===== config.mk =====
export PLATFORM = asap7
export DESIGN_NAME = booth_multiplier_seq
export DESIGN_NICKNAME = d
export VERILOG_FILES = /design/src/rtl/booth_multiplier_seq.sv
export SDC_FILE = /design/constraint.sdc
export NUM_CORES = 1
export LEC_CHECK = 0
export BUFFER_PORTS_ARGS = -buffer_cell BUFx2_ASAP7_75t_R
export CAP_MARGIN = 40
export CORE_MARGIN = 0.75
export CORE_UTILIZATION = 50
export CORNER = WC
export DETAILED_ROUTE_END_ITERATION = 10
export PLACE_DENSITY = 0.7
export REMOVE_ABC_BUFFERS = 1
export SLEW_MARGIN = 20
export SYNTH_ARGS = -nofsm -noshare
export SYNTH_HDL_FRONTEND = slang
export SYNTH_SLANG_ARGS = --single-unit

===== constraint.sdc =====
# times in ps, capacitances in fF
create_clock -name clk -period 1324 [get_ports clk]
set_input_delay 198.6 -clock clk [delete_from_list [all_inputs] [get_ports clk]]
set_output_delay 198.6 -clock clk [all_outputs]
set_load 1 [all_outputs]

===== src/rtl/booth_multiplier_seq.sv =====
// booth_multiplier_seq: iterative radix-4 Booth multiplier, one digit per clock.
// Signed/unsigned operands per operation, valid/ready handshakes on both sides.
// Optional macro BOOTH_MUL_EARLY_TERM_EN: finish as soon as all remaining
// Booth digits are zero.
module booth_multiplier_seq #(
    parameter int WIDTH = 16
) (
    input  logic                 clk,
    input  logic                 rst,
    input  logic                 in_valid,
    output logic                 in_ready,
    input  logic                 is_signed,
    input  logic [WIDTH-1:0]     a,
    input  logic [WIDTH-1:0]     b,
    output logic                 out_valid,
    input  logic                 out_ready,
    output logic [2*WIDTH-1:0]   product
);

    localparam int NSTEP = WIDTH / 2 + 1;
    localparam int XW    = WIDTH + 2;
    localparam int YW    = WIDTH + 3;
    localparam int PW    = 2 * WIDTH;
    localparam int SW    = $clog2(NSTEP);

    typedef enum logic [1:0] {
        IDLE,
        CALC,
        DONE
    } state_t;

    state_t          state, state_nxt;
    logic [XW-1:0]   x;
    logic [YW-1:0]   y;
    logic [YW-1:0]   y_shift;
    // Accumulator is kept at product width: bits above 2*WIDTH never reach
    // the product, and two's-complement addition is exact modulo 2^PW.
    logic [PW-1:0]   acc;
    logic [PW-1:0]   x_ext;
    logic [PW-1:0]   pp;
    logic [SW-1:0]   step;
    logic            accept;
    logic            calc_end;

    assign accept  = in_valid && in_ready;
    assign product = acc;

    // Booth digit decode, partial product and end-of-calculation detect
    always_comb begin
        x_ext = {{(PW-XW){x[XW-1]}}, x};
        case (y[2:0])
            3'b001, 3'b010: pp = x_ext;
            3'b011:         pp = x_ext << 1;
            3'b100:         pp = -(x_ext << 1);
            3'b101, 3'b110: pp = -x_ext;
            default:        pp = '0;
        endcase
        y_shift  = $signed(y) >>> 2;
        calc_end = (step == SW'(NSTEP - 1));
`ifdef BOOTH_MUL_EARLY_TERM_EN
        if ((y_shift == '0) || (y_shift == '1)) begin
            calc_end = 1'b1;
        end
`endif
    end

    // State register
    always_ff @(posedge clk or posedge rst) begin
        if (rst) begin
            state <= IDLE;
        end else begin
            state <= state_nxt;
        end
    end

    // Next-state logic
    always_comb begin
        state_nxt = state;
        case (state)
            IDLE: if (accept) state_nxt = CALC;
            CALC: if (calc_end) state_nxt = DONE;
            DONE: if (out_ready) state_nxt = accept ? CALC : IDLE;
            default: state_nxt = IDLE;
        endcase
    end

    // Handshake outputs
    always_comb begin
        in_ready  = (state == IDLE) || ((state == DONE) && out_ready);
        out_valid = (state == DONE);
    end

    // Operand latch and per-step accumulate/shift
    always_ff @(posedge clk or posedge rst) begin
        if (rst) begin
            x    <= '0;
            y    <= '0;
            acc  <= '0;
            step <= '0;
        end else if (accept) begin
            x    <= is_signed ? {{2{a[WIDTH-1]}}, a} : {2'b00, a};
            y    <= {(is_signed ? {{2{b[WIDTH-1]}}, b} : {2'b00, b}), 1'b0};
            acc  <= '0;
            step <= '0;
        end else if (state == CALC) begin
            acc  <= acc + (pp << {step, 1'b0});
            y    <= y_shift;
            step <= step + 1'b1;
        end
    end

endmodule


==> results of run 1 <==
## how the worst max path moves through the flow
stage / end / slack (ps) / start / cells past startpoint
finish: product[27] / 139 / y[1] / 20
detailed placement: product[27] / 155 / y[1] / 20
global placement: product[27] / 171 / y[1] / 20
floorplan: product[27] / 7 / y[1] / 20
CTS: product[27] / 147 / y[1] / 20
global route: product[27] / 110 / y[1] / 20
## final cells by class
class,instances,share of cell area
Sequential cell,74,0.196
Multi-Input combinational cell,840,0.670
Clock inverter,6,0.00569
Tap cell,120,0.0244
Timing Repair Buffer,92,0.0476
Inverter,87,0.0267
Clock buffer,10,0.00763
Tie cell,74,0.0226
## layout by cell type, fill, tap and decap left out, drive strengths merged, types with 14 or more instances in the layout
master / instances
AOI221: 14
AND4: 22
OA21: 65
OA31: 16
BUF: 102
AO221: 19
AOI211: 18
OR2: 43
OAI21: 48
NAND2: 53
AOI21: 24
MAJ: 15
OR3: 46
TIEHI: 74
AND3: 74
DFFASRHQN: 74
INV: 92
AO32: 29
XNOR2: 43
AO21: 90
NOR2: 43
OA211: 27
AND2: 52
## metrics by stage
step / area [um^2] / worst slack [ps] / instances / hold WS, ps / util
finish: 143 / 139 / 1303 / 102 / 0.541
global route: 143 / 110 / 1303 / 106 / 0.541
CTS: 143 / 147 / 1303 / 101 / 0.541
detailed placement: 141 / 155 / 1287 / 101 / 0.534
global placement: 141 / 171 / 1287 / 101 / 0.534
floorplan: 131 / 7.16 / 1075 / 95.2 / -
## worst max-delay path: stages, from the launching register on
cell         delay (ps)
DFFASRHQNx1         161
XNOR2x2              90
OR3x1                53
AO21x1               55
NOR2x1               34
FAx1                 63
INVx1                39
FAx1                 76
NOR2x1               37
OA211x2              63
OA33x2               57
OA22x2               42
AO221x1              55
AOI22x1              33
OA21x2               45
OA211x2              51
OA21x2               41
OA21x2               39
XNOR2x2              59
OA21x2               39
OAI21x1              18
## state kept, by name, indices dropped and copies added (netlist names)
signal	flops
state	2
step	4
y	19
x	17
product	32
## kinds of logic after synthesis
logic type | synth area share
buf+inv | 0.0760
fa+ha+maj | 0.0192
compound gates | 0.369
flops | 0.209
simple gates | 0.263
other cells | 0.000326
xor+xnor | 0.0634
## layer usage
| layer | up-vias | global-route usage |
|---|---|---|
| M7 | - | 0 |
| M1 | 4084 | - |
| M5 | 2 | 0.0211 |
| M3 | 773 | 0.227 |
| M4 | 78 | 0.0199 |
| M6 | 0 | 0 |
| M2 | 6201 | 0.320 |
==> results.yml, run 1 <==
synth:
  synth_area_um2: 134
  ys_seq_area_frac: 0.209
  avgSynthCellArea_um2: 0.124
  synth_flop_cell: "DFFASRHQNx1"
  synthTopCellsByCount: "AO21x1 (90), INVx1 (87), DFFASRHQNx1 (74)"
  yosys-top-cells-area: "DFFASRHQNx1 (21%), AO21x1 (5.9%), XNOR2x2 (5.0%)"
  synth_top_area_cell: "DFFASRHQNx1"
  synth_cells: 1083
  ys_warn_count: 1
  post-synth-top-count-cell: "AO21x1"
  ys_ff_latch: 74
  yosys.cell_types.count: 47
  synth_top_area_frac: 0.209
  synthArstFlopShare: 1.00
die:
  dieWidth_um: 17.9
  die_h_um: 17.9
  die_area_um2: 320
  rows: 60
  core_um2: 265
  io_pins: 71
  start_util: 0.507
global_route:
  grt_overflow: 0
  track_usage: 0.120
  grt_pass1_wl_um: 5030
  grt_max_degree: 39
  first_global_vias: 9531
placed_design:
  hpwl_um: 2450
  gp_congestion: 0.585
  io_buffers: 70
sta:
  setup_viol: 0
  grt_setup_unrepaired: "false"
  period_needed_ps: 1185
  tightest_slew_ps: 216
  timing.final.crit_share: 0.895
  drv_slew: 0
  slew_headroom: 0.325
  timing_hold_violations_final: 0
  setup_tns_ps: 0
  clock_skew_ps: 7.76
  clock.fmax_mhz: 844
layout:
  multi_input_area_um2: 96.1
  synthToLayoutAreaGrowth_pct: 6.74
  seq_area_um2: 28.1
  drive_gt1_frac: 0.349
  num-fill-cells: 1461
  fin_nets: 1218
  n_antenna_cell: 0
worst_setup_path:
  rr_worst_depth: 20
  r2r-start: "y[1]"
  arrival_ps: 1253
  rrSetupSlack_ps: 139
  start_kind: "flop"
  critPathKind: "reg -> reg"
  worst_ep_required_time_ps: 1392
  r2r_end: "product[27]"
  path_max_fanout: 12
  cp-end-kind: "flop"
cts:
  clk_pin_slew_ps: 42
  clkLatencyLatePin_ps: 100
  cts_hold_buf: 0
  post_cts_resized: 0
  htreeDepth: 3
  cts_sinks: 74
  root_buffer: "BUFx4"
  cts_setup_buffers: 0
  cts.path.max_buffers: 2
  cts_tree: "done"
  cts_buffers: 9
run:
  maxCapViolations: 0
routing:
  highest_layer: "M6"
  ant_nets: 0
  wl_per_cell_um: 2.46
  wl_m3_um: 1500
  drt-total-wl_um: 3200
  vias_per_cell: 8.55
  dr_wl_m4_um: 325
  drtPass1Iterations: 4
  drt_iter0_drc: 388
  post-route-drc-count: 0
  m2_length_um: 1310
  vias: 11138
min_path:
  hold_path_end: "y[12]"
  hold_depth: 2
  hold_start: "y[12]"
  worstHoldPathType: "reg -> reg"
run_status:
  run_status: "complete, no violations"
Power of run 1 is left out: the tool's default activity adds up to more than one toggle a clock period on the data nets, which glitch-free logic cannot reach.
==> inputs of run 2 (changes only) <==
--- a/config.mk
+++ b/config.mk
@@ -8,10 +8,10 @@
 export BUFFER_PORTS_ARGS = -buffer_cell BUFx2_ASAP7_75t_R
 export CAP_MARGIN = 40
 export CORE_MARGIN = 0.75
-export CORE_UTILIZATION = 50
+export CORE_UTILIZATION = 62
 export CORNER = WC
 export DETAILED_ROUTE_END_ITERATION = 10
-export PLACE_DENSITY = 0.7
+export PLACE_DENSITY = 0.83
 export REMOVE_ABC_BUFFERS = 1
 export SLEW_MARGIN = 20
 export SYNTH_ARGS = -nofsm -noshare
==> results.yml, run 2 (same netlist as run 1, synthesis figures left out) <==
run_status:
  run_status: "complete, no violations"
worst_setup_path:
  start_kind: "flop"
  critPathKind: "reg -> reg"
  crit_chain: "XNOR2x2 -> OR3x1 -> AO21x1 -> NOR2x1 -> FAx1 -> INVx1 -> FAx1 -> NOR2x1 -> OA211x2 -> OA33x2 -> OA22x2 -> AO221x1 -> AOI22x1 -> OA21x2 -> OA211x2 -> OA21x2 -> OA21x2 -> XNOR2x2 -> OA21x2 -> OAI21x1"
  r2r-start: "y[1]"
  worst_path_max_delay_cell: "DFFASRHQNx1"
  rr_worst_depth: 20
  rrSetupSlack_ps: 131
  crit_buf_inv: 1
  path_max_fanout: 12
  cp_common_cell: "OA21x2"
  r2r_end: "product[27]"
  worst_ep_required_time_ps: 1391
  cp_num_cells: 20
  slowest_delay_ps: 161
  cp_top_family: "compound AO/OA/AOI/OAI gates"
  arrival_ps: 1259
  cp-end-kind: "flop"
  cp-endpoint: "product[27]"
  cp-startpoint: "y[1]"
layout:
  largest_reg_flops: 32
  n_antenna_cell: 0
  layout_common_cells: "AO21x1 (90), INVx1 (86), BUFx2 (86), DFFASRHQNx1 (74), TIEHIx1 (74)"
  seq_area_um2: 28.1
  drive_gt1_frac: 0.347
  fin_nets: 1215
  layout_commonest_cell: "AO21x1"
  stdcell_area_um2: 143
  synthToLayoutAreaGrowth_pct: 6.19
  multi_input_area_um2: 96.1
  num-fill-cells: 1228
cts:
  root_buffer: "BUFx4"
  cts_sinks: 74
  htreeDepth: 3
  clk_pin_slew_ps: 40
  cts_hold_buf: 0
  post_cts_resized: 0
  cts_buffers: 9
  cts_setup_buffers: 0
  cts.path.max_buffers: 2
  clkLatencyLatePin_ps: 100
  cts_tree: "done"
global_route:
  grt_max_degree: 50
  track_usage: 0.143
  grt_overflow: 0
  first_global_vias: 9675
  grt_pass1_wl_um: 4890
placed_design:
  hpwl_um: 2400
  io_buffers: 70
  post_dp_cell_area_um2: 141
  gp_congestion: 0.620
die:
  rows: 54
  core_um2: 214
  die_h_um: 16.2
  dieWidth_um: 16.2
  start_util: 0.627
  die_area_um2: 263
  io_pins: 71
routing:
  post-route-drc-count: 0
  wl_m3_um: 1550
  vias_per_cell: 8.70
  vias: 11203
  wl_per_cell_um: 2.43
  m2_length_um: 1110
  dr_wl_m4_um: 412
  drt-total-wl_um: 3130
  ant_nets: 0
  drtPass1Iterations: 4
  drt_iter0_drc: 323
sta:
  drv_slew: 0
  setup_viol: 0
  setup_tns_ps: 0
  timing.final.crit_share: 0.901
  grt_setup_unrepaired: "false"
  slew_headroom: 0.252
  clock_skew_ps: 7.60
  clock.fmax_mhz: 838
  tightest_slew_ps: 240
  timing_hold_violations_final: 0
  period_needed_ps: 1193
min_path:
  worstHoldPathType: "reg -> reg"
run:
  maxCapViolations: 0
## run 2: final cells by class
cell class	instances	area share
sequential	74	0.197
tap	108	0.0221
timing repair buffer	89	0.0460
tie	74	0.0227
inverter	87	0.0269
multi-input combinational	840	0.673
clock buffer	10	0.00787
clock inverter	5	0.00460
## run 2: how the worst min path moves through the flow
stage,from,end,slack [ps],depth (start not counted)
5_1_grt,product[1],product[1],105,2
3_5_place_dp,product[1],product[1],100,2
2_1_floorplan,product[27],product[27],95,1
6_report,product[1],product[1],100,2
4_1_cts,product[1],product[1],100,2
3_3_place_gp,product[1],product[1],99,2
## run 2: metal layers
layer  vias to the layer above  part of all wire  GRT usage
M1                        4077                 -          -
M2                        6071              0.35      0.348
M3                         964              0.49      0.291
M4                          87              0.13     0.0327
M5                           2             0.019     0.0221
M6                           2                 0          0
M7                           -           0.00032          0
## run 2: through the flow
| step | worst slack, ps | utilization | hold WS [ps] | instances |
|---|---|---|---|---|
| 2_1_floorplan | 7.16 | - | 95.2 | 1075 |
| 3_3_place_gp | 174 | 0.658 | 99.1 | 1272 |
| 3_5_place_dp | 153 | 0.658 | 99.8 | 1272 |
| 4_1_cts | 147 | 0.666 | 100 | 1287 |
| 5_1_grt | 101 | 0.666 | 105 | 1287 |
| 6_report | 131 | 0.666 | 100 | 1287 |
## run 2: worst reg2reg max path, stage by stage (launching register included)
cell and delay (ps):
DFFASRHQNx1 161, XNOR2x2 91, OR3x1 53, AO21x1 55
NOR2x1 35, FAx1 67, INVx1 40, FAx1 77
NOR2x1 37, OA211x2 63, OA33x2 58, OA22x2 41
AO221x1 56, AOI22x1 34, OA21x2 45, OA211x2 52
OA21x2 41, OA21x2 39, XNOR2x2 59, OA21x2 39
OAI21x1 18
Power of run 2 is left out for the same reason.
==> inputs of run 3 (changes only) <==
--- a/config.mk
+++ b/config.mk
@@ -8,10 +8,12 @@
 export BUFFER_PORTS_ARGS = -buffer_cell BUFx2_ASAP7_75t_R
 export CAP_MARGIN = 40
 export CORE_MARGIN = 0.75
-export CORE_UTILIZATION = 62
+export CORE_UTILIZATION = 63
 export CORNER = WC
+export CTS_BUF_LIST = BUFx4_ASAP7_75t_R
+export CTS_CLUSTER_DIAMETER = 50
 export DETAILED_ROUTE_END_ITERATION = 10
-export PLACE_DENSITY = 0.83
+export PLACE_DENSITY = 0.84
 export REMOVE_ABC_BUFFERS = 1
 export SLEW_MARGIN = 20
 export SYNTH_ARGS = -nofsm -noshare
==> results.yml, run 3 (same netlist as run 1, synthesis figures left out) <==
run_status:
  run_status: "complete, no violations"
worst_setup_path:
  arrival_ps: 1253
  rr_worst_depth: 20
  r2r_end: "product[27]"
  r2r-start: "y[1]"
  start_kind: "flop"
  worst_ep_required_time_ps: 1389
  rrSetupSlack_ps: 136
  critPathKind: "reg -> reg"
  path_max_fanout: 12
  cp-end-kind: "flop"
cts:
  clkLatencyLatePin_ps: 100
  cts_tree: "done"
  cts_buffers: 9
  cts.path.max_buffers: 2
  cts_sinks: 74
  cts_setup_buffers: 0
  htreeDepth: 3
  cts_hold_buf: 0
  root_buffer: "BUFx4"
  post_cts_resized: 0
  clk_pin_slew_ps: 39
die:
  die_h_um: 16.1
  core_um2: 209
  dieWidth_um: 16.1
  io_pins: 71
  start_util: 0.644
  rows: 53
  die_area_um2: 259
sta:
  clock_skew_ps: 8.75
  setup_viol: 0
  slew_headroom: 0.310
  clock.fmax_mhz: 842
  period_needed_ps: 1188
  timing_hold_violations_final: 0
  drv_slew: 0
  timing.final.crit_share: 0.897
  fin_hold_ws_ps: 100
  grt_setup_unrepaired: "false"
  setup_tns_ps: 0
  tightest_slew_ps: 221
layout:
  fin_nets: 1218
  n_antenna_cell: 0
  num-fill-cells: 1125
  multi_input_area_um2: 96.1
  largest_reg_flops: 32
  seq_area_um2: 28.1
  drive_gt1_frac: 0.349
  layout_common_cells: "AO21x1 (90), BUFx2 (90), INVx1 (86), DFFASRHQNx1 (74), TIEHIx1 (74)"
  synthToLayoutAreaGrowth_pct: 6.23
run:
  maxCapViolations: 0
placed_design:
  gp_congestion: 0.617
  io_buffers: 70
  hpwl_um: 2420
routing:
  vias_per_cell: 8.77
  drt_iter0_drc: 399
  drt-total-wl_um: 3150
  drtPass1Iterations: 4
  vias: 11304
  ant_nets: 0
  post-route-drc-count: 0
  wl_per_cell_um: 2.44
min_path:
  hold_path_end: "product[1]"
  hold_start: "product[1]"
  worstHoldPathType: "reg -> reg"
  hold_depth: 2
global_route:
  grt_pass1_wl_um: 4870
  grt_overflow: 0
  grt_max_degree: 44
  first_global_vias: 9526
  track_usage: 0.143
[run 3: cell type report]
cell class	instances	area share
inverters	87	0.0269
clock buffers	10	0.00715
multi-input cells	840	0.673
well taps	106	0.0217
flip-flops and latches	74	0.197
repair buffers	92	0.0472
tie cells	74	0.0227
clock inverters	6	0.00490
[run 3: critical path, cell delays in order, from the launching register on]
cell	delay [ps]
DFFASRHQNx1	163
XNOR2x2	90
OR3x1	53
AO21x1	56
NOR2x1	35
FAx1	63
INVx1	39
FAx1	75
NOR2x1	39
OA211x2	63
OA33x2	58
OA22x2	41
AO221x1	54
AOI22x1	32
OA21x2	45
OA211x2	51
OA21x2	40
OA21x2	37
XNOR2x2	58
OA21x2	39
OAI21x1	18
[run 3: per-layer routing]
layer | track usage | vias to the layer above | wire, um
M7 | 0 | - | 0
M6 | 0 | 0 | 0
M5 | 0.0248 | 0 | 65
M4 | 0.0284 | 97 | 433
M3 | 0.291 | 983 | 1540
M2 | 0.352 | 6141 | 1110
M1 | - | 4083 | -
[run 3: metrics by stage]
stage               cells   util  instance area (um^2)  setup WS [ps]
finish               1289  0.684                   143            136
CTS                  1289  0.684                   143            148
detailed placement   1273  0.676                   141            156
floorplan            1075      -                   131           7.16
global placement     1273  0.676                   141            177
global route         1289  0.684                   143            105
[run 3: worst max-delay path by stage]
stage          slack (ps)  start  cells after the start           to
2_1_floorplan           7   y[1]                     20  product[27]
3_3_place_gp          177   y[1]                     20  product[27]
3_5_place_dp          156   y[1]                     20  product[27]
4_1_cts               148   y[1]                     20  product[27]
5_1_grt               105   y[1]                     20  product[27]
6_report              136   y[1]                     20  product[27]
Power of run 3 is left out for the same reason.
